## src/rtl/cpu_pkg.sv

```systemverilog
// Shared CPU definitions: default address width, PC source select encodings and
// the CALL/RET opcodes the control unit decodes into return-stack push/pop.
package cpu_pkg;

  localparam int unsigned CpuAddrW = 32;

  typedef enum logic [1:0] {
    PC_Src_Dft = 2'd0,
    PC_Src_BTA = 2'd1,
    PC_Src_JMP = 2'd2,
    PC_Src_Ra  = 2'd3
  } pc_src_e;

  localparam logic [5:0] OpCall = 6'h03;
  localparam logic [5:0] OpRet  = 6'h07;

endpackage

```

## src/rtl/ras_mem.sv

```systemverilog
// Return-address storage: DEPTH x ADDR_W registers, one synchronous write port and
// one asynchronous read port. Contents are not reset.
module ras_mem #(
  parameter int unsigned DEPTH  = 16,
  parameter int unsigned ADDR_W = 32,
  localparam int unsigned PTR_W = $clog2(DEPTH)
) (
  input  logic              clock,
  input  logic              we,
  input  logic [PTR_W-1:0]  waddr,
  input  logic [ADDR_W-1:0] wdata,
  input  logic [PTR_W-1:0]  raddr,
  output logic [ADDR_W-1:0] rdata
);

  logic [ADDR_W-1:0] mem_q [DEPTH];

  always_ff @(posedge clock) begin
    if (we) begin
      mem_q[waddr] <= wdata;
    end
  end

  assign rdata = mem_q[raddr];

endmodule

```

## src/rtl/return_stack.sv

```systemverilog
// Call/return address stack feeding the PC block. Top-of-stack is combinational.
// Define RAS_CIRCULAR_EN to let a push while full overwrite the oldest entry.
module return_stack
  import cpu_pkg::*;
#(
  parameter int unsigned DEPTH  = 16,
  parameter int unsigned ADDR_W = CpuAddrW,
  localparam int unsigned PTR_W = $clog2(DEPTH)
) (
  input  logic              clock,
  input  logic              reset,
  input  logic              push,
  input  logic              pop,
  input  logic [ADDR_W-1:0] pc_in,
  output logic [ADDR_W-1:0] return_address,
  output logic [PTR_W:0]    count,
  output logic              empty,
  output logic              full,
  output logic              overflow,
  output logic              underflow
);

  localparam logic [PTR_W:0]    FullCnt = {1'b1, {PTR_W{1'b0}}};
  localparam logic [PTR_W-1:0]  PtrOne  = PTR_W'(1);
  localparam logic [PTR_W:0]    CntOne  = (PTR_W + 1)'(1);
  localparam logic [ADDR_W-1:0] AddrOne = ADDR_W'(1);

  logic [PTR_W-1:0]  sp_q, sp_d;
  logic [PTR_W:0]    count_q, count_d;
  logic              overflow_q, overflow_d;
  logic              underflow_q, underflow_d;
  logic              mem_we;
  logic [PTR_W-1:0]  mem_waddr;
  logic [PTR_W-1:0]  top_ptr;
  logic [ADDR_W-1:0] mem_rdata;

  assign empty   = (count_q == '0);
  assign full    = (count_q == FullCnt);
  assign top_ptr = sp_q - PtrOne;

  always_comb begin
    sp_d        = sp_q;
    count_d     = count_q;
    overflow_d  = overflow_q;
    underflow_d = underflow_q;
    mem_we      = 1'b0;
    mem_waddr   = sp_q;

    if (push && pop && !empty) begin
      // Simultaneous CALL/RET replaces the top entry in place.
      mem_we    = 1'b1;
      mem_waddr = top_ptr;
    end else if (push) begin
      if (pop) begin
        underflow_d = 1'b1;
      end
      if (!full) begin
        mem_we  = 1'b1;
        sp_d    = sp_q + PtrOne;
        count_d = count_q + CntOne;
      end else begin
        overflow_d = 1'b1;
`ifdef RAS_CIRCULAR_EN
        // sp wraps, so the write lands on the oldest entry.
        mem_we = 1'b1;
        sp_d   = sp_q + PtrOne;
`endif
      end
    end else if (pop) begin
      if (empty) begin
        underflow_d = 1'b1;
      end else begin
        sp_d    = top_ptr;
        count_d = count_q - CntOne;
      end
    end

    if (reset) begin
      mem_we = 1'b0;
    end
  end

  always_ff @(posedge clock) begin
    if (reset) begin
      sp_q        <= '0;
      count_q     <= '0;
      overflow_q  <= 1'b0;
      underflow_q <= 1'b0;
    end else begin
      sp_q        <= sp_d;
      count_q     <= count_d;
      overflow_q  <= overflow_d;
      underflow_q <= underflow_d;
    end
  end

  ras_mem #(
    .DEPTH  (DEPTH),
    .ADDR_W (ADDR_W)
  ) u_ras_mem (
    .clock (clock),
    .we    (mem_we),
    .waddr (mem_waddr),
    .wdata (pc_in + AddrOne),
    .raddr (top_ptr),
    .rdata (mem_rdata)
  );

  assign return_address = empty ? '0 : mem_rdata;
  assign count          = count_q;
  assign overflow       = overflow_q;
  assign underflow      = underflow_q;

endmodule
```

## config.mk

```make
export PLATFORM = ihp-sg13g2
export DESIGN_NAME = return_stack
export DESIGN_NICKNAME = d
export VERILOG_FILES = /design/src/rtl/cpu_pkg.sv /design/src/rtl/ras_mem.sv /design/src/rtl/return_stack.sv
export SDC_FILE = /design/constraint.sdc
export NUM_CORES = 1
export LEC_CHECK = 0
export BUFFER_PORTS_ARGS = -buffer_cell sg13g2_buf_4
export CAP_MARGIN = 20
export CORE_MARGIN = 25
export CORE_UTILIZATION = 50
export DETAILED_ROUTE_END_ITERATION = 16
export HOLD_SLACK_MARGIN = 0.1
export PLACE_DENSITY = 0.7
export SLEW_MARGIN = 20
export SYNTH_ARGS = -nofsm -noshare
export SYNTH_HDL_FRONTEND = slang
export SYNTH_SLANG_ARGS = --single-unit
```

## constraint.sdc

```tcl
create_clock -name clock -period 2.7 [get_ports clock]
set_input_delay 0.54 -clock clock [delete_from_list [all_inputs] [get_ports clock]]
set_output_delay 0.54 -clock clock [all_outputs]
set_load 0.005 [all_outputs]
```

# ---- Word-level counts from Yosys, hierarchy flattened
# Memory sizes are Yosys's and may differ from the RTL's.
# Index checks and enable logic that the tools add are counted.
dict set report op_classes {
  add_sub_neg 5
  n_eq_ne 3
  mux 20
  bitwise_logic 1
  n_reduce_logical 9
}
# op n
set ops {}
lappend ops {{$add A32 B1 Y32 const B} 1}
lappend ops {{$mux W32} 1}
lappend ops {{$mux W4} 5}
lappend ops {{$mux W5} 4}
lappend ops {{$mux W1} 10}
lappend ops {{$reduce_and A3 Y1} 2}
lappend ops {{$add A5 B1 Y5 const B} 1}
lappend ops {{$eq A5 B5 Y1 const B} 1}
lappend ops {{$logic_not A5 Y1} 1}
lappend ops {{$sub A5 B1 Y5 const B} 1}
lappend ops {{$add A4 B1 Y4 const B} 1}
lappend ops {{$ne A2 B2 Y1 const B} 2}
lappend ops {{$reduce_and A4 Y1} 1}
lappend ops {{$reduce_bool A2 Y1} 2}
lappend ops {{$sub A4 B1 Y4 const B} 1}
lappend ops {{$logic_and A1 B1 Y1} 2}
lappend ops {{$logic_not A1 Y1} 1}
lappend ops {{$not A1 Y1} 1}
dict set report word_totals {
  register_bits 11
  ram_bits 512
  in_bits 36
  output_inout_bits 41
  wordCells 43
  mem_count 1
}
# name depth word_bits read_ports rd_ports_with_merged_regs wr line
set memory_table {}
lappend memory_table {u_ras_mem.mem_q 16 32 1 0 1 ras_mem.sv:16} ;# logic [ADDR_W-1:0] mem_q [DEPTH];

# ---- Longest topological paths before layout
# Gate-level depths: netlist of run 1.
dict set report logic_depth {
  ltp_word 7
  ltp_mapped 12
  ltp_nobuf 6
}

# ---- Cells and area by module
# Synthesis of run 1 repeated with hierarchy kept, for this count alone.
dict set report hier_totals {
  cells_unflattened 1681
  hier_area_um2 46725.5
}
# mod n_inst cells_each area_per_inst_um2 seq_area_each_um2
set by_module_without_submodules {}
lappend by_module_without_submodules {ras_mem 1 1457 43871.6 25082.3}
lappend by_module_without_submodules {return_stack 1 224 2853.9 538.9}

# ---- Worst setup path before layout of run 1
# No wires, ideal clock.
dict set report synth_path {
  path_type {input -> register}
  from {input pc_in[2]}
  to {memory u_ras_mem.mem_q[14][29]}
  setup_ns 0.118
  t_arrival_ns 1.798
  required_ns 2.582
  path_slack_ns 0.785
  cell_stages 11
  n_path_buf 5
  path_cell_list {buf_8 > and4_1 > buf_4 > nand4_1 > buf_4 > nor4_1 > buf_2 > and4_1 > xor2_1 > buf_2 > mux2_1}
}
dict set report synth_via {
  elab_chain_len 1
}
# item line
set synth_rtl {}
lappend synth_rtl {{from (decl)} return_stack.sv:14} ;# input logic [ADDR_W-1:0] pc_in,
lappend synth_rtl {{$add A32 B1 Y32} return_stack.sv:104} ;# .wdata (pc_in + AddrOne),
lappend synth_rtl {{to (decl)} ras_mem.sv:16}
# No other way between the ends.

# ---- Worst setup path in the final report of run 1
dict set report layout_path {
  from {register sp_q[0]}
  to {output return_address[28]}
}
dict set report layout_via {
  elab_chain_len 3
}
# item line
set layout_rtl {}
lappend layout_rtl {{from (decl)} return_stack.sv:28} ;# logic [PTR_W-1:0] sp_q, sp_d;
lappend layout_rtl {{from (signal assigned)} return_stack.sv:90} ;# sp_q <= sp_d;
lappend layout_rtl {{$sub A4 B1 Y4} return_stack.sv:39} ;# assign top_ptr = sp_q - PtrOne;
lappend layout_rtl {{$mem_v2 Z16 W32} --}
lappend layout_rtl {{$mux W32} return_stack.sv:109} ;# assign return_address = empty ? '0 : mem_rdata;
lappend layout_rtl {{to (decl)} return_stack.sv:15} ;# output logic [ADDR_W-1:0] return_address,
# No other way between the ends.

==> impl_results.md, run 1 <==
* Setup slack of the worst register-to-register path at 0.18 ns
* Cell at the slowest stage of the critical path: mux4_1
* Final worst setup slack at 0.106 ns
* Final Max Slew Viols at 0
* Largest clock skew in the final design at 0.0104 ns
* Top cell family by delay on the critical path: buffers and inverters
* Sequential element share of the synthesized area at 0.551
* Setup slack after placement at 0.106 ns
* Row Count at 80
* Num CTS Buffers at 83
* Height of the die at 355 um
* Final antenna-violating net count at 0
* Cell area after synthesis at 0.0465 mm2
* Router iterations before antenna repair at 7
* Standby leakage power at 2650 nW
* Share of the synthesized area in the top cell type at 0.551
* Clock-pin slew of the registers on the worst-case setup and hold paths at 0.03 ns
* TritonCTS Sinks at 523
* DR iter-0 viols at 1092
* Launching point of the worst reg2reg path: sp_q[0]
* Cell Int Power at 24.5 mW
* DRC violation count after routing at 0
* Routed Metal4 length at 2.95 mm
* Via count of the first global-routing pass at 18.9k
* Number of fillers in the final layout at 4563
* Flip-flop and latch count after synthesis at 523
* Net switching power figure at 7.72 mW
* Routed length on Metal2 at 48.6 mm
* Crit path arrival time at 2.05 ns
* Routability cong. at 0.494
* Origin of the worst min-delay path: u_ras_mem.mem_q[2][13]
* Endpoint required time on the critical path at 2.16 ns
* Timing-limited maximum frequency at 385 MHz
* Worst Hold Path Cells at 2
* Cell types occupying the most area after synthesis: dfrbpq_1 55%, mux2_1 10%, mux4_1 7.9%, a21oi_1 5.1%, nor2_1 4.2%
* Average wire length per cell after detail routing at 32.9 um
* Overall power after layout at 32.2 mW
* Die area at 0.126 mm2
* Final #Nets at 2953
* Buffer levels on the longest clock path at 3
* Slew headroom at 0.765
* Post-route setup TNS at 0 ns
* Initial antenna violation count at 0
* Setup crit start kind: flop
* Worst hold margin at 0.281 ns
* Half-perimeter wire length after placement at 72.4 mm
* Reg2Reg Capture Point: u_ras_mem.mem_q[1][10]
* Final WL at 96.5 mm
* TritonCTS clock tree: done
* Clock insertion delay at the later pin of the skew report at 0.34 ns
* Transition time at the pin with the least slew margin at 0.590 ns
* Minimum period implied by the final worst setup slack at 2.59 ns
* Synthesized instance count at 2230
* Distinct cell type count of the synthesized netlist at 36
* Violations in the final reports: max-fanout violations
* Horiz. Die Dim at 355 um
* Critical path peak fanout at 8
* N_taps at 0
* Cell count after placement at 2832
* Net switching fraction of the power at 0.239
* Proportion of power drawn by the clock network at 0.240
* Detailed-route vias per instance at 6.18
* ANT cells at 0
* Max capacitance violation total at 0
* Number of max-fanout violations in the final report at 1
* Max incr delay on CP at 0.34 ns
* Max VDD drop at 34900 uV
* Number of warning messages in the yosys log at 1
* Cell breakdown of the critical path: buf_2 > buf_1 > buf_1 > mux4_1 > mux4_1 > nor2b_1 > buf_4
* Number of H-tree branching levels at 4
* Area grow syn2layout at 19.2%
* PortBufs at 76
* Path depth of the worst reg2reg path at 11
* Via count at 18.1k
* Detailed-routed wire length on Metal3 at 44.8 mm
* Root buffer cell: buf_16
* Aggregate global-route resource usage at 0.0991
* Hold Vio Cnt, Final at 0
* Mapped Avg Cell Area at 20.9 um2
* Final number of setup-violating endpoints at 0
* Cell type with the highest aggregate area in the netlist: dfrbpq_1
* Part of the total power dissipated in sequential elements at 0.496
* Floorplan Core Area at 0.0920 mm2
* Status: complete, but fails checks
* Setup Fix Bufs, Post-CTS at 0
* Worst setup EP type: output port
* Number of I/O pins at 77
* Initial cell density of the core at 0.505
* Combinational cell fraction of total power at 0.264
* Maximum number of pins on one net before global-route repair at 17
* Setup CP Type: reg2out
* Total congestion overflow at 0
* Final cell count without fillers at 2930
* Wire length of the first global-routing pass at 145 mm
* Hold/Removal Path Class: reg2reg
* Crit path buf inv count at 4
* Post-route clock period utilization at 0.961
* Share of layout cells above drive strength 1 at 0.0881
* Ratio of total power to cell area at 581 mW/mm2
* End point of the most critical hold path: u_ras_mem.mem_q[2][13]
==> layout by cell type (no fill, tap or decap), types with 96 or more instances in the layout <==
cell type / instances
a21oi_1: 261
buf_1: 201
buf_16: 98
dfrbpq_1: 522
mux2_1: 269
mux4_1: 96
nand2_1: 111
nor2_1: 270
o21ai_1: 122
tiehi: 523
==> per-stage QoR <==
step	cell area, um2	utilization
3_5_place_dp	51000	0.554
6_report	55500	0.603
2_1_floorplan	50300	-
5_1_grt	55500	0.603
4_1_cts	55400	0.602
3_3_place_gp	51000	0.554
==> cells by family (layout without fill, tap and decap cells) <==
group / after synthesis / in the layout / synth area share
compound gates: 450 / 450 / 0.0922
xor+xnor: 74 / 74 / 0.0231
buf+inv: 294 / 472 / 0.0600
flops: 523 / 523 / 0.551
mux: 366 / 366 / 0.184
other cells: 1 / 523 / 0.000156
simple gates: 522 / 522 / 0.0897
==> worst register-to-register path: stages, from the launching register on <==
cell and delay, ns:
dfrbpq_1 0.24, or2_1 0.15, buf_1 0.18, buf_1 0.23, nor2_1 0.13, a21oi_1 0.11, buf_1 0.17, nor4_1 0.53
buf_2 0.28, buf_1 0.22, nor2_1 0.07, a21oi_1 0.08
==> power groups by stage <==
stage,Sequential (mW),Combinational (mW),Clock [mW]
after floorplan,15.6,5.93,0
after global placement,15.9,8.24,0
after detailed placement,16.1,8.38,0
after CTS,16.0,8.49,7.77
after global routing,16.2,9.25,8.05
final,16.0,8.50,7.74
==> cell type report <==
| class | count | area (um2) | share of cell area |
|---|---|---|---|
| tie | 523 | 3800 | 0.0684 |
| multi-input combinational | 1412 | 18100 | 0.327 |
| clock buffer | 98 | 4450 | 0.0801 |
| sequential | 523 | 25600 | 0.462 |
| timing repair buffer | 351 | 3360 | 0.0606 |
| inverter | 23 | 125 | 0.00226 |
==> routing by layer <==
layer	part of all wire	track usage
Metal2	0.50	0.231
Metal3	0.46	0.169
Metal4	0.031	0.00263
Metal5	0.0016	0
==> Yosys cell counts <==
| master | number |
|---|---|
| nor4_2 | 1 |
| a21oi_1 | 263 |
| buf_8 | 6 |
| a21oi_2 | 1 |
| nand4_1 | 17 |
| inv_1 | 23 |
| xor2_1 | 32 |
| o21ai_1 | 122 |
| nor3_1 | 5 |
| xnor2_1 | 42 |
| and2_1 | 19 |
| or3_1 | 1 |
| or4_1 | 3 |
| a21o_1 | 9 |
| nand2b_1 | 21 |
| and4_1 | 5 |
| mux4_1 | 96 |
| nor2_2 | 1 |
| buf_1 | 107 |
| nor2_1 | 271 |
| nor2b_1 | 18 |
| a22oi_1 | 36 |
| nor3_2 | 1 |
| tiehi | 1 |
| nor4_1 | 8 |
| mux2_2 | 1 |
| nand2_1 | 112 |
| and3_1 | 4 |
| buf_4 | 58 |
| a221oi_1 | 19 |
| nand3_1 | 22 |
| or2_1 | 12 |
| nand3b_1 | 1 |
| mux2_1 | 269 |
| buf_2 | 100 |
| dfrbpq_1 | 523 |
==> sequential cells by signal (all words and copies together) (netlist names) <==
| name | count |
|---|---|
| overflow | 1 |
| underflow | 1 |
| sp_q | 4 |
| u_ras_mem.mem_q | 512 |
| count | 5 |
==> how the worst max path moves through the flow <==
stage / startpoint / end / cells after the start
3_3_place_gp: pc_in[2] / u_ras_mem.mem_q[15][29] / 8
3_5_place_dp: pc_in[2] / u_ras_mem.mem_q[12][29] / 8
6_report: sp_q[0] / return_address[28] / 7
5_1_grt: sp_q[2] / return_address[27] / 9
2_1_floorplan: pc_in[2] / u_ras_mem.mem_q[14][29] / 11
4_1_cts: sp_q[1] / return_address[24] / 10
==> timing repair <==
action	in CTS	in global routing
endpoints found under the setup margin	21	26
endpoints found under the hold margin	0	0
resized for setup	12	13
hold buffers	0	0
Power figures use the tool's default switching activity.
==> inputs of run 2 (changes only) <==
--- a/config.mk
+++ b/config.mk
@@ -11,6 +11,7 @@
 export CORE_UTILIZATION = 50
 export DETAILED_ROUTE_END_ITERATION = 16
 export HOLD_SLACK_MARGIN = 0.1
+export MAX_ROUTING_LAYER = Metal4
 export PLACE_DENSITY = 0.7
 export SLEW_MARGIN = 20
 export SYNTH_ARGS = -nofsm -noshare
==> run 2 against run 1 <==
Net effect:
- the run still ends with max-fanout violations unresolved
- sequential share of layout area stayed put
- non-clock buffer count stayed put
- via count is 0.32% higher
- worst hold slack hardly changed
- global-route usage is 3.8 points higher
- critical path depth stayed put
- final cell count stayed put
- clock power hardly changed
- highest routed layer is now Metal4
==> impl_results.md, run 2 (same netlist as run 1, synthesis figures left out) <==
* Die area at 0.126 mm2 (unchanged)
* Largest clock skew in the final design at 0.0130 ns (+0.00267 ns)
* Critical path peak fanout at 7 (-1)
* Slew headroom at 0.766 (+0.00157)
* Via count of the first global-routing pass at 19.1k (+0.71%)
* Register with the most flip-flops: u_ras_mem.mem_q
* Final WL at 96.5 mm (about the same)
* Horiz. Die Dim at 355 um (unchanged)
* Final worst setup slack at 0.0993 ns (-0.00620 ns)
* Half-perimeter wire length after placement at 72.4 mm (unchanged)
* Root buffer cell: buf_16
* Endpoint required time on the critical path at 2.16 ns (about the same)
* Floorplan Core Area at 0.0920 mm2 (unchanged)
* Setup slack after placement at 0.106 ns (unchanged)
* Final Max Slew Viols at 0 (unchanged)
* Clock insertion delay at the later pin of the skew report at 0.34 ns (about the same)
* ANT cells at 0 (unchanged)
* Aggregate global-route resource usage at 0.137 (+0.0378)
* Routability cong. at 0.610 (+23%)
* Most used cells in the layout excluding fill and tap cells: 523 x tiehi, 522 x dfrbpq_1, 270 x nor2_1
* DR iter-0 viols at 1074 (-1.6%)
* Final #Nets at 2953 (unchanged)
* Standby leakage power at 2650 nW (unchanged)
* Number of max-fanout violations in the final report at 1 (unchanged)
* Crit path arrival time at 2.06 ns (about the same)
* Most frequent standard cell in the layout excluding fill and tap cells: tiehi
* Cell count after placement at 2832 (unchanged)
* N_taps at 0 (unchanged)
* Row Count at 80 (unchanged)
* Transition time at the pin with the least slew margin at 0.586 ns (-0.00394 ns)
* Status: complete, but fails checks
* Maximum number of pins on one net before global-route repair at 17 (unchanged)
* Total congestion overflow at 0 (unchanged)
* Clock-pin slew of the registers on the worst-case setup and hold paths at 0.03 ns (about the same)
* Via count at 18.2k (+0.32%)
* Ratio of total power to cell area at 582 mW/mm2 (about the same)
* Wire length of the first global-routing pass at 145 mm (+0.31%)
* PortBufs at 76 (unchanged)
* Final Util at 0.603 (unchanged)
* Setup CP Type: reg2out
* Max capacitance violation total at 0 (unchanged)
* Number of fillers in the final layout at 4563 (unchanged)
* DRC violation count after routing at 0 (unchanged)
* TritonCTS clock tree: done
* Overall power after layout at 32.3 mW (about the same)
* Router iterations before antenna repair at 5 (-2)
* Height of the die at 355 um (unchanged)
* Post-route setup TNS at 0 ns (unchanged)
* Max VDD drop at 35000 uV (+0.18%)
* Final cell count without fillers at 2930 (unchanged)
* Violations in the final reports: max-fanout violations
* Initial cell density of the core at 0.505 (unchanged)
* TritonCTS Sinks at 523 (unchanged)
* Launching point of the worst reg2reg path: sp_q[0]
* Initial antenna violation count at 0 (unchanged)
* Average wire length per cell after detail routing at 32.9 um (about the same)
* Area grow syn2layout at 19.2% (unchanged)
* Startpoint of the most critical setup path: sp_q[0]
* Hold Vio Cnt, Final at 0 (unchanged)
* Number of flip-flops in the largest register at 512 (unchanged)
* Number of I/O pins at 77 (unchanged)
* Share of layout cells above drive strength 1 at 0.0881 (unchanged)
* Origin of the worst min-delay path: u_ras_mem.mem_q[2][11]
* Hold/Removal Path Class: reg2reg
* Number of H-tree branching levels at 4 (unchanged)
* Minimum period implied by the final worst setup slack at 2.60 ns (+0.00620 ns)
* Setup Fix Bufs, Post-CTS at 0 (unchanged)
* Num CTS Buffers at 83 (unchanged)
* Buffer levels on the longest clock path at 3 (unchanged)
* Post-route clock period utilization at 0.963 (+0.00230)
* Setup crit start kind: flop
* Final antenna-violating net count at 0 (unchanged)
* Worst setup EP type: output port
* Timing-limited maximum frequency at 385 MHz (-0.24%)
* Detailed-route vias per instance at 6.20 (+0.32%)
* Final number of setup-violating endpoints at 0 (unchanged)
-- run 2: cell counts in the layout (fill, tap and decap cells not counted) --
Identical to the previous run, type by type.
-- run 2: layout make-up --
cell class	instances	area, um2	area share
Clock buffer	98	4450	0.0801
Inverter	23	125	0.00226
Multi-Input combinational cell	1412	18100	0.327
Sequential cell	523	25600	0.462
Tie cell	523	3800	0.0684
Timing Repair Buffer	351	3360	0.0606
-- run 2: timing repair --
action / in CTS / in global routing
hold buffers: 0 / 0
endpoints found under the setup margin: 21 / 26
gates resized for setup: 12 / 13
-- run 2: metrics by stage --
step           area, um2  hold WS, ns
2_1_floorplan      50300        0.260
3_5_place_dp       51000        0.277
5_1_grt            55500        0.296
3_3_place_gp       51000        0.271
4_1_cts            55400        0.283
6_report           55500        0.281
-- run 2: metal layers --
layer,vias up,wire length (um),track usage
Metal1,9137,-,-
Metal2,8590,48600,0.231
Metal3,437,45000,0.169
Metal4,0,2930,0.00270
Metal5,-,0,-
-- run 2: critical path, cell delays in order (launching register included) --
cell and delay [ns]:
dfrbpq_1 0.24, nor2_1 0.27, nand2_1 0.29, nand2_2 0.25
o21ai_1 0.14, a21o_1 0.13, a21oi_1 0.22, buf_4 0.18
-- run 2: worst paths after layout --
check                                              end  slack [ns]  cells past startpoint
worst max-delay path                 return_address[7]         0.1                      7
worst min-delay path            u_ras_mem.mem_q[2][11]        0.28                      2
worst max register to register  u_ras_mem.mem_q[1][10]        0.19                     11
worst min register to register  u_ras_mem.mem_q[2][11]        0.28                      2
-- run 2: power by group --
group	switching, mW	internal [mW]	total [mW]
clock network	2.47	5.26	7.74
registers	1.12	14.9	16.0
logic	4.14	4.38	8.52
==> inputs of run 3 (changes only) <==
--- a/config.mk
+++ b/config.mk
@@ -16,4 +16,5 @@
 export SLEW_MARGIN = 20
 export SYNTH_ARGS = -nofsm -noshare
 export SYNTH_HDL_FRONTEND = slang
+export SYNTH_HIERARCHICAL = 1
 export SYNTH_SLANG_ARGS = --single-unit
==> run 3 against run 2 <==
Net effect:
- the run still ends with max-fanout violations unresolved
- total power increased by 6.5%
- setup slack improved by 0.072 ns
- non-clock buffer count decreased by 14
- combinational power increased by 28%
- critical endpoint is now return_address[20]
- register-to-register slack improved by 0.07 ns
- maximum frequency increased by 2.9%
- clock-buffer cell count unchanged
- sequential power about the same
- sequential share of layout area increased by 0.45 points
- core utilization decreased by 0.67 points
- area after synthesis increased by 0.46%
- critical path depth increased by 3
==> impl_results.md, run 3 <==
* Cell area after placement at 0.0504 mm2 (-1.1%)
* Average wire length per cell after detail routing at 35.4 um (+7.5%)
* Via count of the first global-routing pass at 16.6k (-13%)
* Height of the die at 356 um (+0.20%)
* Post-synthesis share of cell area spent on xor and xnor gates at 0.0121 (-0.0110)
* Final Util at 0.596 (-0.00670)
* Routability cong. at 0.636 (+4.3%)
* Routed Metal4 length at 1.12 mm (-62%)
* DR iter-0 viols at 649 (-40%)
* Floorplan Core Area at 0.0922 mm2 (+0.16%)
* Wire length of the first global-routing pass at 129 mm (-11%)
* Initial antenna violation count at 0 (unchanged)
* Max VDD drop at 11800 uV (-66%)
* Crit path buf inv count at 5 (+4)
* Commonest cells in the netlist: 523 x dfrbpq_1, 490 x mux2_1, 128 x mux4_1
* Cell types occupying the most area after synthesis: dfrbpq_1 55%, mux2_1 19%, mux4_1 10%, buf_8 2.7%, buf_16 2.4%
* Most frequent standard cell in the layout excluding fill and tap cells: tiehi
* Final cell count without fillers at 2440 (-17%)
* Largest family of logic cells by synthesized area: multiplexers
* Main synth FF type: dfrbpq_1
* Half-perimeter wire length after placement at 64.5 mm (-11%)
* Cell area after synthesis at 0.0467 mm2 (+0.46%)
* Root buffer cell: buf_16
* Num CTS Buffers at 83 (unchanged)
* Routed length on Metal2 at 44.1 mm (-9.2%)
* TritonCTS Sinks at 523 (unchanged)
* Buffer levels on the longest clock path at 3 (unchanged)
* Critical path peak fanout at 8 (+1)
* Setup crit start kind: flop
* Final antenna-violating net count at 0 (unchanged)
* PortBufs at 76 (unchanged)
* DRC violation count after routing at 0 (unchanged)
* Hold Vio Cnt, Final at 0 (unchanged)
* Final #Nets at 2463 (-17%)
* Sequential standard cell area at 0.0256 mm2 (unchanged)
* Detailed-route vias per instance at 6.02 (-2.9%)
* Slew headroom at 0.824 (+0.0583)
* Setup slack after placement at 0.158 ns (+0.0526 ns)
* Overall power after layout at 34.3 mW (+6.5%)
* Compound-cell area share of the yosys netlist at 0.0187 (-0.0735)
* Endpoint required time on the critical path at 2.16 ns (about the same)
* Most used cells in the layout excluding fill and tap cells: 523 x tiehi, 522 x dfrbpq_1, 490 x mux2_1
* Synthesized instance count at 1681 (-25%)
* Number of flip-flops in the largest register at 512 (unchanged)
* Largest clock skew in the final design at 0.0148 ns (+0.00181 ns)
* Most used standard cell by instance count after synthesis: dfrbpq_1
* Sequential element share of the synthesized area at 0.548 (-0.00249)
* Flip-flop and latch count after synthesis at 523 (unchanged)
* Minimum period implied by the final worst setup slack at 2.53 ns (-0.0724 ns)
* Cell breakdown of the critical path: xor2_1 > buf_2 > buf_8 > buf_8 > buf_4 > mux4_1 > a22oi_1 > nand2_1 > nor2b_1 > buf_4
* Initial cell density of the core at 0.507 (+0.00151)
* Number of max-fanout violations in the final report at 1 (unchanged)
* Share of layout cells above drive strength 1 at 0.138 (+0.0501)
* Crit path arrival time at 1.99 ns (-0.07 ns)
* Final Max Slew Viols at 0 (unchanged)
* Violations in the final reports: max-fanout violations
* Final WL at 86.4 mm (-10%)
* Final worst setup slack at 0.172 ns (+0.0724 ns)
* Worst setup EP type: output port
* Mapped Avg Cell Area at 27.8 um2 (+33%)
* TritonCTS clock tree: done
* Total congestion overflow at 0 (unchanged)
* N_taps at 0 (unchanged)
* Router iterations before antenna repair at 4 (-1)
* Setup slack of the worst register-to-register path at 0.26 ns (+0.07 ns)
* Detailed-routed wire length on Metal3 at 41.2 mm (-8.5%)
* Max incr delay on CP at 0.30 ns (about the same)
* Max capacitance violation total at 0 (unchanged)
* Setup CP Type: reg2out
* Mux contribution to synthesized area at 0.308 (+0.124)
* Cell count after placement at 2341 (-17%)
* Share of the synthesized area in the top cell type at 0.548 (-0.00249)
* Area taken by multi-input logic gates at 0.0176 mm2 (-2.8%)
* Area grow syn2layout at 17.6%
* Horiz. Die Dim at 356 um (+0.20%)
* ANT cells at 0 (unchanged)
* Distinct cell type count of the synthesized netlist at 38 (+5.6%)
* Standby leakage power at 2760 nW (+3.9%)
* Post-route clock period utilization at 0.936 (-0.0268)
* Via count at 14.7k (-19%)
* Hold/Removal Path Class: reg2reg
* Number of fillers in the final layout at 4284 (-6.1%)
* Area of all placed cells without fillers at 0.0549 mm2 (-0.96%)
* Post-synthesis simple-gate area fraction at 0.0378 (-0.0519)
* Transition time at the pin with the least slew margin at 0.440 ns (-0.146 ns)
* Status: complete, but fails checks
* Worst hold margin at 0.287 ns (+0.00564 ns)
* Post-route setup TNS at 0 ns (unchanged)
* Die area at 0.127 mm2 (+0.39%)
* Number of H-tree branching levels at 4 (unchanged)
* Final number of setup-violating endpoints at 0 (unchanged)
* Cell type with the highest aggregate area in the netlist: dfrbpq_1
* Number of I/O pins at 77 (unchanged)
* Register with the most flip-flops: u_ras_mem/mem_q
* Ratio of total power to cell area at 625 mW/mm2 (+7.5%)
* Timing-limited maximum frequency at 396 MHz (+2.9%)
* Cell at the slowest stage of the critical path: dfrbpq_1
* Clock-pin slew of the registers on the worst-case setup and hold paths at 0.02 ns (about the same)
* Max layer used: Metal4
* Aggregate global-route resource usage at 0.122 (-0.0146)
* Clock insertion delay at the later pin of the skew report at 0.34 ns (about the same)
* Row Count at 80 (unchanged)
* Number of warning messages in the yosys log at 4 (+3)
* Top cell family by delay on the critical path: buffers and inverters
* Maximum number of pins on one net before global-route repair at 17 (unchanged)
==> run 3: cell count changes in the layout (fill, tap and decap cells not counted), sizes merged, moves of 17 or more <==
| cell | before | now |
|---|---|---|
| a21oi | 264 | 8 |
| xnor2 | 42 | 21 |
| o21ai | 122 | 4 |
| nor2b | 18 | 41 |
| a22oi | 36 | 68 |
| mux2 | 270 | 521 |
| nor2 | 272 | 26 |
| a221oi | 19 | 0 |
| nand2 | 112 | 47 |
| inv | 23 | 6 |
| mux4 | 96 | 128 |
==> run 3: what timing repair did <==
item                       4_1_cts  5_1_grt
setup endpoints to repair       20       32
resized for setup                8       24
hold buffers                     0        0
pin swaps                        0        1
setup buffers                    1        0
==> run 3: worst register-to-register path: cells and delay by family, from the launching register on <==
family | cells | stage delay, ns
simple gates | 5 | 1.13
buf+inv | 2 | 0.42
compound gates | 1 | 0.33
flops | 1 | 0.23
mux | 1 | 0.19
==> run 3: where the power goes <==
part / switching (mW) / total (mW) / internal, mW
clock: 2.46 / 7.73 / 5.26
combinational: 4.20 / 10.9 / 6.74
sequential: 1.04 / 15.7 / 14.6
==> run 3: cell families after synthesis <==
| group | Yosys count |
|---|---|
| DFF | 523 |
| and+or+nand+nor | 183 |
| AOI/OAI and AO/OA | 82 |
| buffers and inverters | 203 |
| xor gates and xnor gates | 39 |
| muxes | 649 |
| other | 2 |
==> run 3: path summary, 6_finish.rpt <==
check,startpoint,end,depth (start not counted)
worst min register to register,overflow,overflow,2
worst max-delay path,sp_q[2],return_address[20],10
worst max register to register,count[2],u_ras_mem/mem_q[1][2],9
worst min-delay path,overflow,overflow,2
==> run 3: layout make-up <==
type,instances,area share
Timing Repair Buffer,337,0.0624
Clock buffer,98,0.0809
Sequential cell,523,0.466
Inverter,6,0.000628
Multi-Input combinational cell,953,0.321
Tie cell,523,0.0691
==> run 3: routing by layer <==
layer / vias to the layer above / global-route usage
Metal1: 7690 / -
Metal2: 6863 / 0.201
Metal3: 136 / 0.155
Metal4: 0 / 0.00186
Metal5: - / -
